**src/rtl/dioptase_reset_sequencer.sv**
```systemverilog
// dioptase_reset_sequencer: ordered reset release for the Dioptase SoC.
// Releases the DDR adapter, then the peripherals, then the CPU core, and
// handles software resets and DDR calibration loss after boot.
// Optional build macro DIOPTASE_RESET_CAL_TIMEOUT_EN adds a calibration
// wait timeout (parameter CAL_TIMEOUT) and the sticky cal_timeout output.
module dioptase_reset_sequencer #(
  parameter int unsigned SYNC_STAGES   = 3,
  parameter int unsigned PERIPH_DELAY  = 16,
  parameter int unsigned CORE_DELAY    = 64,
  parameter int unsigned SW_RST_CYCLES = 32,
  parameter int unsigned CNT_W         = 16
`ifdef DIOPTASE_RESET_CAL_TIMEOUT_EN
  ,
  parameter int unsigned CAL_TIMEOUT   = 2_000_000
`endif
) (
  input  logic       clk,
  input  logic       rst_n,
  input  logic       sw_rst_req,
  input  logic       ddr_calib_done,
  output logic       ddr_rst_n,
  output logic       periph_rst_n,
  output logic       core_rst_n,
  output logic [2:0] seq_state,
  output logic [1:0] rst_cause
`ifdef DIOPTASE_RESET_CAL_TIMEOUT_EN
  ,
  output logic       cal_timeout
`endif
);

  typedef enum logic [2:0] {
    S_SYNC   = 3'd0,
    S_DDR    = 3'd1,
    S_PERIPH = 3'd2,
    S_CAL    = 3'd3,
    S_CORE   = 3'd4,
    S_RUN    = 3'd5,
    S_SWRST  = 3'd6
  } state_t;

  localparam logic [CNT_W-1:0] L_PERIPH_LAST = CNT_W'(PERIPH_DELAY - 1);
  localparam logic [CNT_W-1:0] L_CORE_LAST   = CNT_W'(CORE_DELAY - 1);
  localparam logic [CNT_W-1:0] L_SW_LAST     = CNT_W'(SW_RST_CYCLES - 1);

  state_t               r_state;
  state_t               w_state_nxt;
  logic [1:0]           r_cause;
  logic [1:0]           w_cause_nxt;
  logic [CNT_W-1:0]     r_cnt;
  logic [SYNC_STAGES-1:0] r_rst_sync;
  logic                 w_rst_rel;
  logic                 r_cal_meta;
  logic                 r_cal_sync;
  logic                 r_cal_prev;
  logic                 w_cal_fall;
  logic                 r_sw_prev;
  logic                 w_sw_rise;
  logic                 r_ddr;
  logic                 r_periph;
  logic                 r_core;

`ifdef DIOPTASE_RESET_CAL_TIMEOUT_EN
  localparam int unsigned TO_W = $clog2(CAL_TIMEOUT + 1);
  localparam logic [TO_W-1:0] L_TO_LAST = TO_W'(CAL_TIMEOUT - 1);
  logic [TO_W-1:0] r_to_cnt;
  logic            r_cal_timeout;
  logic            w_to_set;
`endif

  assign w_rst_rel  = r_rst_sync[SYNC_STAGES-1];
  assign w_cal_fall = r_cal_prev & ~r_cal_sync;
  assign w_sw_rise  = sw_rst_req & ~r_sw_prev;

  // Reset-release synchronizer: asserts with rst_n, releases after SYNC_STAGES edges.
  always_ff @(posedge clk or negedge rst_n) begin
    if (!rst_n) r_rst_sync <= '0;
    else        r_rst_sync <= {r_rst_sync[SYNC_STAGES-2:0], 1'b1};
  end

  // Calibration flag synchronizer plus one history flop for fall detection.
  always_ff @(posedge clk or negedge rst_n) begin
    if (!rst_n) begin
      r_cal_meta <= 1'b0;
      r_cal_sync <= 1'b0;
      r_cal_prev <= 1'b0;
    end else begin
      r_cal_meta <= ddr_calib_done;
      r_cal_sync <= r_cal_meta;
      r_cal_prev <= r_cal_sync;
    end
  end

  // Software request history so a held level triggers only once.
  always_ff @(posedge clk or negedge rst_n) begin
    if (!rst_n) r_sw_prev <= 1'b0;
    else        r_sw_prev <= sw_rst_req;
  end

  // Next-state and reset-cause selection; calibration loss outranks software reset.
  always_comb begin
    w_state_nxt = r_state;
    w_cause_nxt = r_cause;
`ifdef DIOPTASE_RESET_CAL_TIMEOUT_EN
    w_to_set    = 1'b0;
`endif
    case (r_state)
      S_SYNC:   if (w_rst_rel) w_state_nxt = S_DDR;
      S_DDR:    if (r_cnt == L_PERIPH_LAST) w_state_nxt = S_PERIPH;
      S_PERIPH: w_state_nxt = S_CAL;
      S_CAL: begin
        if (r_cal_sync) w_state_nxt = S_CORE;
`ifdef DIOPTASE_RESET_CAL_TIMEOUT_EN
        else if (r_to_cnt == L_TO_LAST) begin
          w_state_nxt = S_CORE;
          w_to_set    = 1'b1;
        end
`endif
      end
      S_CORE: begin
        if (w_cal_fall) begin
          w_state_nxt = S_CAL;
          w_cause_nxt = 2'd2;
        end else if (r_cnt == L_CORE_LAST) begin
          w_state_nxt = S_RUN;
        end
      end
      S_RUN: begin
        if (w_cal_fall) begin
          w_state_nxt = S_CAL;
          w_cause_nxt = 2'd2;
        end else if (w_sw_rise) begin
          w_state_nxt = S_SWRST;
          w_cause_nxt = 2'd1;
        end
      end
      S_SWRST:  if (r_cnt == L_SW_LAST) w_state_nxt = S_DDR;
      default:  w_state_nxt = S_SYNC;
    endcase
  end

  // State, cause and output registers; outputs follow the next state so they
  // change on the same edge as the state itself.
  always_ff @(posedge clk or negedge rst_n) begin
    if (!rst_n) begin
      r_state  <= S_SYNC;
      r_cause  <= 2'd0;
      r_ddr    <= 1'b0;
      r_periph <= 1'b0;
      r_core   <= 1'b0;
    end else begin
      r_state  <= w_state_nxt;
      r_cause  <= w_cause_nxt;
      r_ddr    <= (w_state_nxt != S_SYNC);
      r_periph <= (w_state_nxt inside {S_PERIPH, S_CAL, S_CORE, S_RUN});
      r_core   <= (w_state_nxt == S_RUN);
    end
  end

  // Shared delay counter: cleared on every state entry, runs only in timed states.
  always_ff @(posedge clk or negedge rst_n) begin
    if (!rst_n) begin
      r_cnt <= '0;
    end else if (w_state_nxt != r_state) begin
      r_cnt <= '0;
    end else if (r_state inside {S_DDR, S_CORE, S_SWRST}) begin
      r_cnt <= r_cnt + 1'b1;
    end
  end

`ifdef DIOPTASE_RESET_CAL_TIMEOUT_EN
  // Calibration wait timer and sticky timeout flag (cleared only by rst_n).
  always_ff @(posedge clk or negedge rst_n) begin
    if (!rst_n) begin
      r_to_cnt      <= '0;
      r_cal_timeout <= 1'b0;
    end else begin
      if (r_state == S_CAL && w_state_nxt == S_CAL) r_to_cnt <= r_to_cnt + 1'b1;
      else                                          r_to_cnt <= '0;
      if (w_to_set) r_cal_timeout <= 1'b1;
    end
  end

  assign cal_timeout = r_cal_timeout;
`endif

  assign ddr_rst_n    = r_ddr;
  assign periph_rst_n = r_periph;
  assign core_rst_n   = r_core;
  assign seq_state    = r_state;
  assign rst_cause    = r_cause;

endmodule

```
**config.mk**
```make
export PLATFORM = asap7
export DESIGN_NAME = dioptase_reset_sequencer
export DESIGN_NICKNAME = d
export VERILOG_FILES = /design/src/rtl/dioptase_reset_sequencer.sv
export SDC_FILE = /design/constraint.sdc
export NUM_CORES = 1
export LEC_CHECK = 0
export ABC_AREA = 1
export BUFFER_PORTS_ARGS = -buffer_cell BUFx4_ASAP7_75t_R
export CAP_MARGIN = 5
export CELL_PAD_IN_SITES_DETAIL_PLACEMENT = 1
export CELL_PAD_IN_SITES_GLOBAL_PLACEMENT = 2
export CORE_MARGIN = 3
export CORE_UTILIZATION = 35
export CORNER = TC
export DETAILED_ROUTE_END_ITERATION = 10
export PLACE_DENSITY = 0.78
export SYNTH_ARGS = -nofsm -noshare
export SYNTH_HDL_FRONTEND = slang
export SYNTH_SLANG_ARGS = --single-unit
```
**constraint.sdc**
```tcl
# times in ps, capacitances in fF
create_clock -name clk -period 440 [get_ports clk]
set_input_delay 66 -clock clk [delete_from_list [all_inputs] [get_ports clk]]
set_output_delay 66 -clock clk [all_outputs]
set_load 0.5 [all_outputs]
```
== Word level (Yosys, flattened, before mapping) ==
Cells that the tools add are included.

* Output and inout bits: 8
* Input port bits: 4
* Bits in registers: 31
* Word-level logic and storage cells: 54

* Add/sub/neg operators: 1
* Reduce and logical (&&, ||, !) cells: 7
* Equal/unequal tests: 16
* Bitwise operators: 4
* Multiplexer cells: 15

{| class="wikitable"
|+ Operators with widths
! kind !! number
|-
| $mux W16 || 2
|-
| $mux W3 || 8
|-
| $pmux W3 S7 || 1
|-
| $add A16 B1 Y16 const B || 1
|-
| $eq A16 B4 Y1 const B || 1
|-
| $eq A16 B5 Y1 const B || 1
|-
| $eq A16 B6 Y1 const B || 1
|-
| $eq A3 B3 Y1 const B || 5
|-
| $eq A3 B2 Y1 const B || 4
|-
| $mux W2 || 3
|-
| $reduce_bool A3 Y1 || 2
|-
| $pmux W2 S2 || 1
|-
| $reduce_bool A2 Y1 || 2
|-
| $reduce_bool A4 Y1 || 1
|-
| $eq A3 B1 Y1 const B || 1
|-
| $logic_not A3 Y1 || 1
|-
| $ne A3 B3 Y1 || 1
|-
| $ne A3 B3 Y1 const B || 1
|-
| $reduce_and A3 Y1 || 1
|-
| $and A1 B1 Y1 || 2
|-
| $ne A2 B2 Y1 const B || 1
|-
| $not A1 Y1 || 2
|}

== Depth between registers and ports, before layout ==
Gate-level depths: netlist of the first run.

* Depth in word-level cells: 7
* Mapped depth: 13
* Gate-level depth less buffers: 11

== Worst setup path before layout of the first run ==
No wires, ideal clock.

* Path type: register -> register
* Start point: register r_state[2] (netlist: seq_state[2])
* End point: register r_cnt[10]
* Buffers on the path: 1
* Period minus slack after synthesis: 307.3 ps
* Data arrival time: 287.6 ps
* Slack: 132.7 ps
* Stages on the path, launching flop included: 11
* Data required time: 420.3 ps
* Library setup time: 19.7 ps
* Cells stage by stage: DFFASRHQNx1 INVx3 NAND2x1 AO21x1 OAI21x1 NOR2x2 AO21x1 NAND2x1 NAND2x2 BUFx12f NOR2x2

* Word-level cells in the longest chain between the ends: 5
* Elaborated cells between the ends (all ways): 20
* Those cells by class: 7 x eq/ne; 10 x mux; 3 x reduce/logical

{| class="wikitable"
|+ Ends and longest elaborated chain
! item !! RTL line !! source
|-
| from (decl) || 46 || <nowiki>state_t r_state;</nowiki>
|-
| from (signal assigned) || 152 || <nowiki>r_state <= w_state_nxt;</nowiki>
|-
| $mux W3, on equally long branches || 132, 124 ||
|-
| $mux W3, on equally long branches || 129, 121 ||
|-
| $pmux W3 S7 || 107 || <nowiki>case (r_state)</nowiki>
|-
| $ne A3 B3 Y1 || 164 || <nowiki>end else if (w_state_nxt != r_state) begin</nowiki>
|-
| $mux W16 or $reduce_bool A2 Y1 (tied branches) || - ||
|-
| to (signal assigned) || 167 || <nowiki>r_cnt <= r_cnt + 1'b1;</nowiki>
|-
| to (decl) || 50 || <nowiki>logic [CNT_W-1:0] r_cnt;</nowiki>
|}

Several ways; a longest one is shown, not always the timed one.
A chain may end at the register's enable or synchronous reset.

== Worst setup path after layout of the first run ==
* Start point: register r_state[0] (netlist: seq_state[0])
* End point: register r_cnt[15]

The elaborated chain is that of the path after synthesis.

==> flow_summary_export.csv, run 1 <==
group,metric,value,unit
cts,cts_made_buffers,5,
setup_path,r2r-start,"seq_state[0]$_DFF_PN0_",
detailed_routing,ant_nets,0,
final_layout,multi_input_area,14.2,um^2
cts,cts_tree,"done",
sta,final-hold-violation-count,0,
synth,ys_ff_latch,31,
sta,worstMarginPinSlew,146,ps
synth,synth_area_per_cell,0.143,um^2
final_layout,seq_area,11.8,um^2
floorplan,dieHeight,15.0,um
cts,path_clk_slew,34,ps
setup_path,crit_chain,"INVx11 -> NAND2x2 -> NOR2x2 -> INVx2 -> AOI21x1 -> NOR2x1 -> INVx1 -> OAI21x1 -> NAND2x2 -> NAND2x2 -> NOR2x1",
global_route,grt_pass1_vias,1618,
cts,root_buffer,"BUFx2",
detailed_routing,routed.top_layer,"M5",
synth,syn-cell-area,28.6,um^2
detailed_routing,wl_m3,226,um
sta,rsz0062_at_grt,"no",
place,dp_hpwl,359,um
detailed_routing,first_iter_violations,33,
detailed_routing,routed_wl,459,um
setup_path,rrSetupSlack,67,ps
sta,period_needed,373,ps
sta,relSlewSlack,54.5,%
place,routabilityCongestion,0.508,
setup_path,worstPathArrival,418,ps
power,combPwrFrac,51.5,%
sta,setup-tns-final,0,ps
global_route,grt_use_total,2.63,%
flow_run,maxCapViolCount,0,
synth,seq_area_frac_synth,41.1,%
detailed_routing,via_per_inst,5.22,
detailed_routing,wl_m2,197,um
floorplan,start_util,36.9,%
floorplan,die_x,15.0,um
sta,timing.final.crit_share,84.8,%
setup_path,cp-startpoint,"seq_state[0]$_DFF_PN0_",
final_layout,syn2layout_area_growth,15.4,%
floorplan,dieArea,226,um^2
final_layout,drive_gt1_share,25.9,%
final_layout,nets,250,
setup_path,r2r-end,"r_cnt[15]$_DFFE_PN0P_",
cts,cts_buffer_depth,2,
power,total_power,301,uW
setup_path,cp-end-kind,"flop",
power,p_seq_share,30.1,%
sta,fmax,2.68,GHz
setup_path,worstPathMaxFanout,16,
detailed_routing,vias,1623,
synth,synth_warnings,1,
setup_path,cp_data_required_time,485,ps
synth,synth_cells,200,
power,power.switching,148,uW
cts,cts_resized,0,
cts,cts_setup_buffers,0,
setup_path,critPathLaunchType,"flop",
place,portBuffers,11,
global_route,grt_max_degree,32,
power,ir_drop,2.56,mV
final_layout,post-route-util,42.6,%
detailed_routing,drc,0,
cts,hold_buffers,0,
cts,worstSkewPairLatency,53,ps
sta,finalSetupViolCount,0,
setup_path,path_class,"reg -> reg",
power,p_leak,0.0220,uW
cts,htree_levels,2,
setup_path,slowest_stage,"DFFASRHQNx1",
floorplan,core_area,77.4,um^2
synth,ys_types,30,
detailed_routing,dr.pass1.iters,2,
final_layout,fill_cells,509,
final_layout,num_antenna_cells,0,
detailed_routing,avgRoutedWirePerCell,1.48,um
setup_path,r2r_cells,11,
floorplan,rows,32,
run_status,run_status,"finished clean",
power,p_sw_share,49.0,%
global_route,grt_pass1_wl,776,um
power,power.share.clock,18.4,%
power,p_int,154,uW
setup_path,cpMostUsedCell,"NAND2x2",
global_route,overflow,0,
power,power_density,9120,nW/um^2
detailed_routing,m4_length,16,um
min_path,min_path_type,"in -> reg",
floorplan,num_io_pins,12,
sta,clock_skew,5.15,ps
setup_path,slowest_delay,115,ps
sta,drv_slew,0,
setup_path,crit_path_end,"r_cnt[15]$_DFFE_PN0P_",
cts,clock_sinks,31,
-- power by group through the flow --
stage | Clock (uW) | Combinational (uW) | Sequential [uW]
floorplan | 0 | 156 | 84.2
global placement | 0 | 157 | 92.8
detailed placement | 0 | 158 | 93.0
CTS | 56.9 | 158 | 90.9
global route | 59.9 | 165 | 91.5
finish | 55.4 | 155 | 90.7
-- worst min-delay path by stage --
stage / to / depth (start not counted) / startpoint
after floorplan: core_rst_n$_DFF_PN0_ / 0 / rst_n
after global placement: r_cal_sync$_DFF_PN0_ / 1 / r_cal_meta$_DFF_PN0_
after detailed placement: r_cal_sync$_DFF_PN0_ / 1 / r_cal_meta$_DFF_PN0_
after CTS: r_cal_meta$_DFF_PN0_ / 1 / ddr_calib_done
after global routing: r_cal_meta$_DFF_PN0_ / 1 / ddr_calib_done
final: r_cal_meta$_DFF_PN0_ / 1 / ddr_calib_done
-- cell type report --
cell class / count / area share, %
Clock buffer: 6 / 1.72
Clock inverter: 2 / 0.530
Timing Repair Buffer: 11 / 3.40
Sequential cell: 31 / 35.6
Tap cell: 64 / 5.65
Tie cell: 32 / 4.24
Multi-Input combinational cell: 127 / 43.0
Inverter: 38 / 5.83
-- routing by layer --
layer	GRT usage [%]	up-vias
M1	-	657
M2	5.71	915
M3	5.12	35
M4	0.759	16
M5	1.19	0
M6	0	0
M7	0	-
-- cell usage after synthesis --
library cell	count	area share (%)
XOR2x1	1	0.61
INVx5	1	0.36
NOR3x2	1	1.0
XOR2x2	6	3.4
NAND2x2	4	2.0
OR3x1	3	0.92
NAND2x1	24	7.3
OA21x2	2	0.71
INVx3	1	0.25
NAND3x1	6	3.4
NAND3x2	1	1.0
AOI21x1	3	1.2
OAI22x1	1	0.51
BUFx6f	1	0.51
OR2x2	1	0.31
NOR2x1	25	7.6
AND3x1	2	0.61
INVx11	1	0.66
AO21x1	13	4.0
AND2x2	8	2.4
TIEHIx1	1	0.15
BUFx12f	2	1.8
XNOR2x2	2	1.1
NOR2x2	14	7.1
OAI21x1	7	2.9
INVx1	33	5.0
DFFASRHQNx1	31	41
INVx2	2	0.41
OR3x2	1	0.36
NOR3x1	2	1.1
-- cells by family after synthesis --
kind of cell / count (synthesis) / share of synthesized area [%]
AOI/OAI and AO/OA: 26 / 9.28
xor gates and xnor gates: 9 / 5.10
buffers and inverters: 41 / 9.07
other: 1 / 0.153
and+or+nand+nor: 92 / 35.3
DFF: 31 / 41.1
-- state kept, by name, summed over array words and instances, names as in the netlist --
signal,flops
rst_cause,2
r_sw_prev,1
r_cnt,16
r_cal_meta,1
r_cal_prev,1
r_cal_sync,1
seq_state,3
periph_rst_n,1
r_rst_sync,3
core_rst_n,1
ddr_rst_n,1
-- worst max-delay path: cells and delay by family (launching register included) --
kind            cells  cell delay, ps
flops               1             115
buf+inv             3              51
simple gates        6             162
compound gates      2              30
-- layout by cell type, fill, tap and decap left out, types with 3 or more instances in the layout --
cell / synthesis / routed
AOI21x1: 3 / 3
XOR2x2: 6 / 6
OR3x1: 3 / 3
OAI21x1: 7 / 7
NOR2x2: 14 / 14
NAND2x2: 4 / 4
NOR2x1: 25 / 25
BUFx4: 0 / 11
NAND2x1: 24 / 24
AND2x2: 8 / 8
TIEHIx1: 1 / 32
BUFx2: 0 / 5
AO21x1: 13 / 13
NAND3x1: 6 / 6
INVx1: 33 / 33
DFFASRHQNx1: 31 / 31
-- through the flow --
step	hold WS, ps	area (um^2)	setup slack [ps]	instances
4_1_cts	13.6	33.0	64.8	311
3_3_place_gp	47.0	32.3	75.9	303
3_5_place_dp	47.7	32.3	70.1	303
5_1_grt	9.75	33.0	50.3	311
6_report	15.4	33.0	66.8	311
2_1_floorplan	44.8	30.0	133	231
Note: power is estimated with default switching activity, not from simulation.
==> run 2, diff against run 1 <==
Settings changed: PLACE_DENSITY 0.78 to 0.81.
Clock period 440 ps to 300 ps, I/O delays scaled along.
==> run 2 against run 1 <==
The run now ends with setup timing unresolved. Critical path depth did not move. Global-route usage barely moved. Clock power rose by 46%. Largest power group unchanged. Highest routed layer unchanged.
==> flow_summary_export.csv, run 2 (synthesized netlist as in run 1, its figures left out) <==
group,metric,value,unit
run_status,run_status,"finished with violations",
run_status,violations,"setup timing",
power,power_density,13800,nW/um^2
place,dp.cells,325,
floorplan,die_x,15.0,um
detailed_routing,first_iter_violations,28,
sta,clock_skew,4.64,ps
detailed_routing,via_per_inst,4.99,
sta,fmax,3.28,GHz
sta,worst_slack,-4.52,ps
floorplan,core_area,77.4,um^2
setup_path,worstPathArrival,339,ps
final_layout,largest-register,"r_cnt",
min_path,hold_start,"ddr_calib_done",
floorplan,dieArea,226,um^2
final_layout,post-route-util,46.6,%
setup_path,r2r-start,"seq_state[1]$_DFF_PN0_",
cts,root_buffer,"BUFx2",
sta,timing.final.crit_share,102,%
setup_path,slowest_delay,86,ps
global_route,grt_use_total,2.66,%
floorplan,rows,32,
flow_run,maxCapViolCount,0,
sta,relSlewSlack,75.1,%
final_layout,final_cell_mix,"INVx1, TIEHIx1, DFFASRHQNx1",
sta,setup-tns-final,-26.8,ps
final_layout,multi_input_area,14.4,um^2
cts,path_clk_slew,33,ps
sta,final-hold-violation-count,0,
cts,cts_tree,"done",
detailed_routing,dr.pass1.iters,2,
detailed_routing,vias,1703,
power,ir_drop,3.25,mV
power,p_leak,0.0274,uW
setup_path,cp_top_family,"simple AND/OR/NAND/NOR gates",
floorplan,num_io_pins,12,
setup_path,slowest_stage,"DFFASRHQNx1",
floorplan,start_util,36.9,%
sta,finalSetupViolCount,13,
cts,worstSkewPairLatency,53,ps
final_layout,drive_gt1_share,35.4,%
sta,rsz0062_at_grt,"yes",
min_path,min_path_type,"in -> reg",
global_route,grt_pass1_vias,1736,
global_route,grt_pass1_wl,779,um
detailed_routing,ant_nets,0,
place,portBuffers,11,
setup_path,cp-startpoint,"seq_state[1]$_DFF_PN0_",
sta,drv_slew,0,
global_route,overflow,0,
setup_path,worstPathMaxFanout,7,
place,routabilityCongestion,0.523,
setup_path,path_class,"reg -> reg",
sta,period_needed,305,ps
global_route,grt_max_degree,32,
place,pre_cts_ws,-9.81,ps
detailed_routing,avgRoutedWirePerCell,1.32,um
setup_path,cp.buffers_inverters,2,
final_layout,largest_reg_flops,16,
final_layout,nets,280,
cts,cts_buffer_depth,2,
place,dp_hpwl,364,um
detailed_routing,routed_wl,450,um
final_layout,fill_cells,502,
setup_path,crit_chain,"INVx5 -> NOR2x2 -> NAND2x2 -> NOR2x1 -> OAI21x1 -> NOR2x2 -> AO21x1 -> NAND2x1 -> NAND2x2 -> BUFx6f -> NOR2x1",
final_layout,final_cell_area,36.1,um^2
final_layout,seq_area,11.8,um^2
floorplan,dieHeight,15.0,um
sta,worstMarginPinSlew,79.8,ps
detailed_routing,drc,0,
setup_path,critPathLaunchType,"flop",
cts,cts_made_buffers,5,
final_layout,finalNonFillerCells,341,
cts,htree_levels,2,
cts,clock_sinks,31,
setup_path,cp-end-kind,"flop",
setup_path,cp_data_required_time,335,ps
place,dpl_cell_area,34.6,um^2
final_layout,syn2layout_area_growth,26.0,%
final_layout,num_antenna_cells,0,
run 2: changes by cell type in the layout (fill, tap and decap cells not counted), sizes merged:
cell,previous run,this run
BUF,17,47
run 2: timing repair:
item | in CTS | in global routing
pin swaps | 4 | 0
hold buffers | 3 | 0
setup endpoints to repair | 16 | 16
setup buffers | 5 | 0
hold endpoints to repair | 16 | 0
gates resized for setup | 2 | 1
run 2: final timing paths:
check	to	slack, ps	cells after the start
worst min-delay path	r_cal_meta$_DFF_PN0_	12	2
worst max register to register	r_cnt[1]$_DFFE_PN0P_	-5	11
min in group asynchronous	r_cnt[9]$_DFFE_PN0P_	14	2
max in group asynchronous	r_rst_sync[1]$_DFF_PN0_	256	2
worst max-delay path	r_cnt[1]$_DFFE_PN0P_	-5	11
worst min register to register	r_cal_sync$_DFF_PN0_	42	1
run 2: per-layer routing:
| layer | track usage, % | vias up | wire length (um) |
|---|---|---|---|
| M3 | 5.55 | 29 | 237 |
| M6 | 0 | 0 | 0 |
| M5 | 1.23 | 0 | 21 |
| M1 | - | 716 | - |
| M2 | 5.30 | 941 | 175 |
| M7 | 0 | - | 0 |
| M4 | 0.793 | 17 | 15 |
run 2: where the power goes:
part | switching, uW | leakage (uW) | total [uW] | internal, uW
sequential | 10.1 | 0.00487 | 120 | 110
clock | 46.7 | 0.000853 | 81.0 | 34.3
combinational | 173 | 0.0217 | 298 | 125
run 2: area by class of cell:
type | instances | area share (%)
clock buffers | 6 | 1.58
well taps | 64 | 5.18
repair buffers | 41 | 11.0
inverters | 38 | 5.38
flip-flops and latches | 31 | 32.6
clock inverters | 2 | 0.485
multi-input cells | 127 | 39.9
tie cells | 32 | 3.88
run 2: metrics by stage:
step	power (uW)	hold WS (ps)
6_report	499	12.4
5_1_grt	523	6.65
4_1_cts	505	9.49
3_5_place_dp	412	47.5
3_3_place_gp	411	46.9
2_1_floorplan	354	23.8
==> run 3, diff against run 2 <==
Settings changed: CORE_UTILIZATION 35 to 38, PLACE_DENSITY 0.81 to 0.86, REMOVE_ABC_BUFFERS set to 1.
==> run 3 against run 2 <==
The run still ends with setup timing unresolved. Critical path type unchanged. Power decreased by 1.8%. Maximum frequency is 0.11% higher. Sequential cell count unchanged.
==> flow_summary_export.csv, run 3 (synthesized netlist as in run 1, its figures left out) <==
group,metric,value,unit
final_layout,num_antenna_cells,0,
final_layout,final_common_cell,"INVx1",
cts,cts_tree,"done",
detailed_routing,m4_length,15,um
detailed_routing,routed_wl,480,um
cts,clock_sinks,31,
power,p_int,256,uW
run_status,run_status,"finished with violations",
final_layout,syn2layout_area_growth,25.1,%
detailed_routing,via_per_inst,5.04,
sta,drv_slew,0,
detailed_routing,drc,0,
final_layout,post-route-util,49.5,%
final_layout,fill_cells,505,
sta,whs,8.49,ps
detailed_routing,vias,1702,
power,combPwrFrac,60.6,%
cts,path_clk_slew,38,ps
final_layout,nets,279,
setup_path,slowest_delay,78,ps
sta,clock_skew,6.38,ps
cts,worstSkewPairLatency,55,ps
floorplan,start_util,39.6,%
place,dp.cells,323,
global_route,grt_pass1_wl,814,um
power,ir_drop,6.03,mV
sta,timing.final.crit_share,101,%
sta,worstMarginPinSlew,76.5,ps
place,pre_cts_ws,-0.0258,ps
cts,root_buffer,"BUFx2",
final_layout,final_cell_mix,"INVx1, TIEHIx1, DFFASRHQNx1",
global_route,grt_use_total,2.96,%
detailed_routing,avgRoutedWirePerCell,1.42,um
sta,final-hold-violation-count,0,
floorplan,num_io_pins,12,
sta,period_needed,304,ps
setup_path,cp-end-kind,"flop",
cts,cts_buffer_depth,2,
cts,cts_made_buffers,5,
power,power.share.clock,15.1,%
final_layout,multi_input_area,14.3,um^2
setup_path,slowest_stage,"DFFASRHQNx1",
final_layout,largest_reg_flops,16,
place,portBuffers,11,
final_layout,drive_gt1_share,34.1,%
sta,relSlewSlack,76.1,%
floorplan,die_x,14.7,um
global_route,grt_pass1_vias,1803,
power,p_seq_share,24.2,%
setup_path,cp.buffers_inverters,2,
min_path,min_path_type,"in -> reg",
setup_path,worstPathMaxFanout,9,
cts,htree_levels,2,
flow_run,maxCapViolCount,0,
sta,worst_slack,-4.18,ps
run_status,violations,"setup timing",
detailed_routing,dr.pass1.iters,2,
setup_path,crit_chain,"BUFx6f -> NOR2x2 -> NAND2x2 -> NOR2x1 -> OAI21x1 -> NOR2x2 -> AO21x1 -> NAND2x1 -> NAND2x2 -> BUFx6f -> NOR2x2",
detailed_routing,ant_nets,0,
setup_path,path_class,"reg -> reg",
power,p_sw_share,47.6,%
place,routabilityCongestion,0.551,
sta,rsz0062_at_grt,"yes",
floorplan,core_area,72.3,um^2
final_layout,seq_area,11.8,um^2
floorplan,dieArea,215,um^2
sta,fmax,3.29,GHz
global_route,overflow,0,
power,power.switching,233,uW
floorplan,rows,31,
power,p_leak,0.0271,uW
detailed_routing,first_iter_violations,31,
sta,finalSetupViolCount,13,
setup_path,critPathLaunchType,"flop",
place,dp_hpwl,393,um
final_layout,finalNonFillerCells,338,
final_layout,largest-register,"r_cnt",
detailed_routing,wl_m3,252,um
setup_path,cpMostUsedCell,"NOR2x2",
setup_path,worstPathArrival,340,ps
global_route,grt_max_degree,32,
setup_path,cp_top_family,"simple AND/OR/NAND/NOR gates",
floorplan,dieHeight,14.7,um
power,power_density,13700,nW/um^2
setup_path,cp_data_required_time,336,ps
detailed_routing,wl_m2,190,um
[run 3: cell types whose count changed in the layout (fill, tap and decap cells not counted), moves of 2 or more]
| cell | change |
|---|---|
| NAND2x1 | +2 |
| NAND2x2 | -2 |
| BUFx6f | +2 |
| INVx4 | +2 |
| BUFx3 | -2 |
[run 3: cell type report]
| cell class | instances | area share, % |
|---|---|---|
| tie cells | 32 | 3.91 |
| inverters | 38 | 5.38 |
| multi-input cells | 127 | 39.9 |
| clock buffers | 5 | 1.02 |
| flip-flops and latches | 31 | 32.8 |
| well taps | 62 | 5.05 |
| repair buffers | 40 | 11.1 |
| clock inverters | 3 | 0.815 |
[run 3: through the flow]
stage	setup TNS, ps	power, uW	cell area [um^2]
CTS	-44.4	487	35.4
detailed placement	-0.0258	412	34.4
floorplan	-658	320	29.3
global route	-212	511	35.8
global placement	0	411	34.4
finish	-32.0	490	35.8
[run 3: repair_timing]
| item | in CTS | in global routing |
|---|---|---|
| endpoints found under the setup margin | 16 | 16 |
| endpoints found under the hold margin | 33 | 0 |
| hold buffers | 3 | 0 |
| setup buffers | 0 | 4 |
| pin swaps | 0 | 2 |
| resized for setup | 1 | 0 |
[run 3: power groups by stage]
stage	clock network [uW]	logic [uW]	registers, uW
after floorplan	0	186	134
after global placement	0	289	122
after detailed placement	0	290	122
after CTS	75.1	293	119
after global routing	79.1	313	120
final	74.2	297	119
[run 3: worst paths after layout]
kind                                          from  cells past startpoint                 endpoint  slack (ps)
setup / recovery            seq_state[2]$_DFF_PN0_                     11    r_cnt[10]$_DFFE_PN0P_          -4
hold / removal                      ddr_calib_done                      2     r_cal_meta$_DFF_PN0_           8
setup reg to reg            seq_state[2]$_DFF_PN0_                     11    r_cnt[10]$_DFFE_PN0P_          -4
hold reg to reg            r_rst_sync[1]$_DFF_PN0_                      1  r_rst_sync[2]$_DFF_PN0_          45
max in group asynchronous                    rst_n                      2     r_cnt[0]$_DFFE_PN0P_         258
min in group asynchronous                    rst_n                      2  r_rst_sync[2]$_DFF_PN0_          12
[run 3: metal layers]
layer / up-vias / track usage, % / part of all wire [%]
M1: 715 / - / -
M2: 948 / 5.72 / 40
M3: 24 / 6.25 / 53
M4: 15 / 0.756 / 3.1
M5: 0 / 1.57 / 4.6
M6: 0 / 0 / 0
M7: - / 0 / 0
[run 3: worst register-to-register path, delay by kind of cell (launching register included)]
kind,cells,stage delay [ps]
buf+inv,2,53
flops,1,78
simple gates,7,110
compound gates,2,45
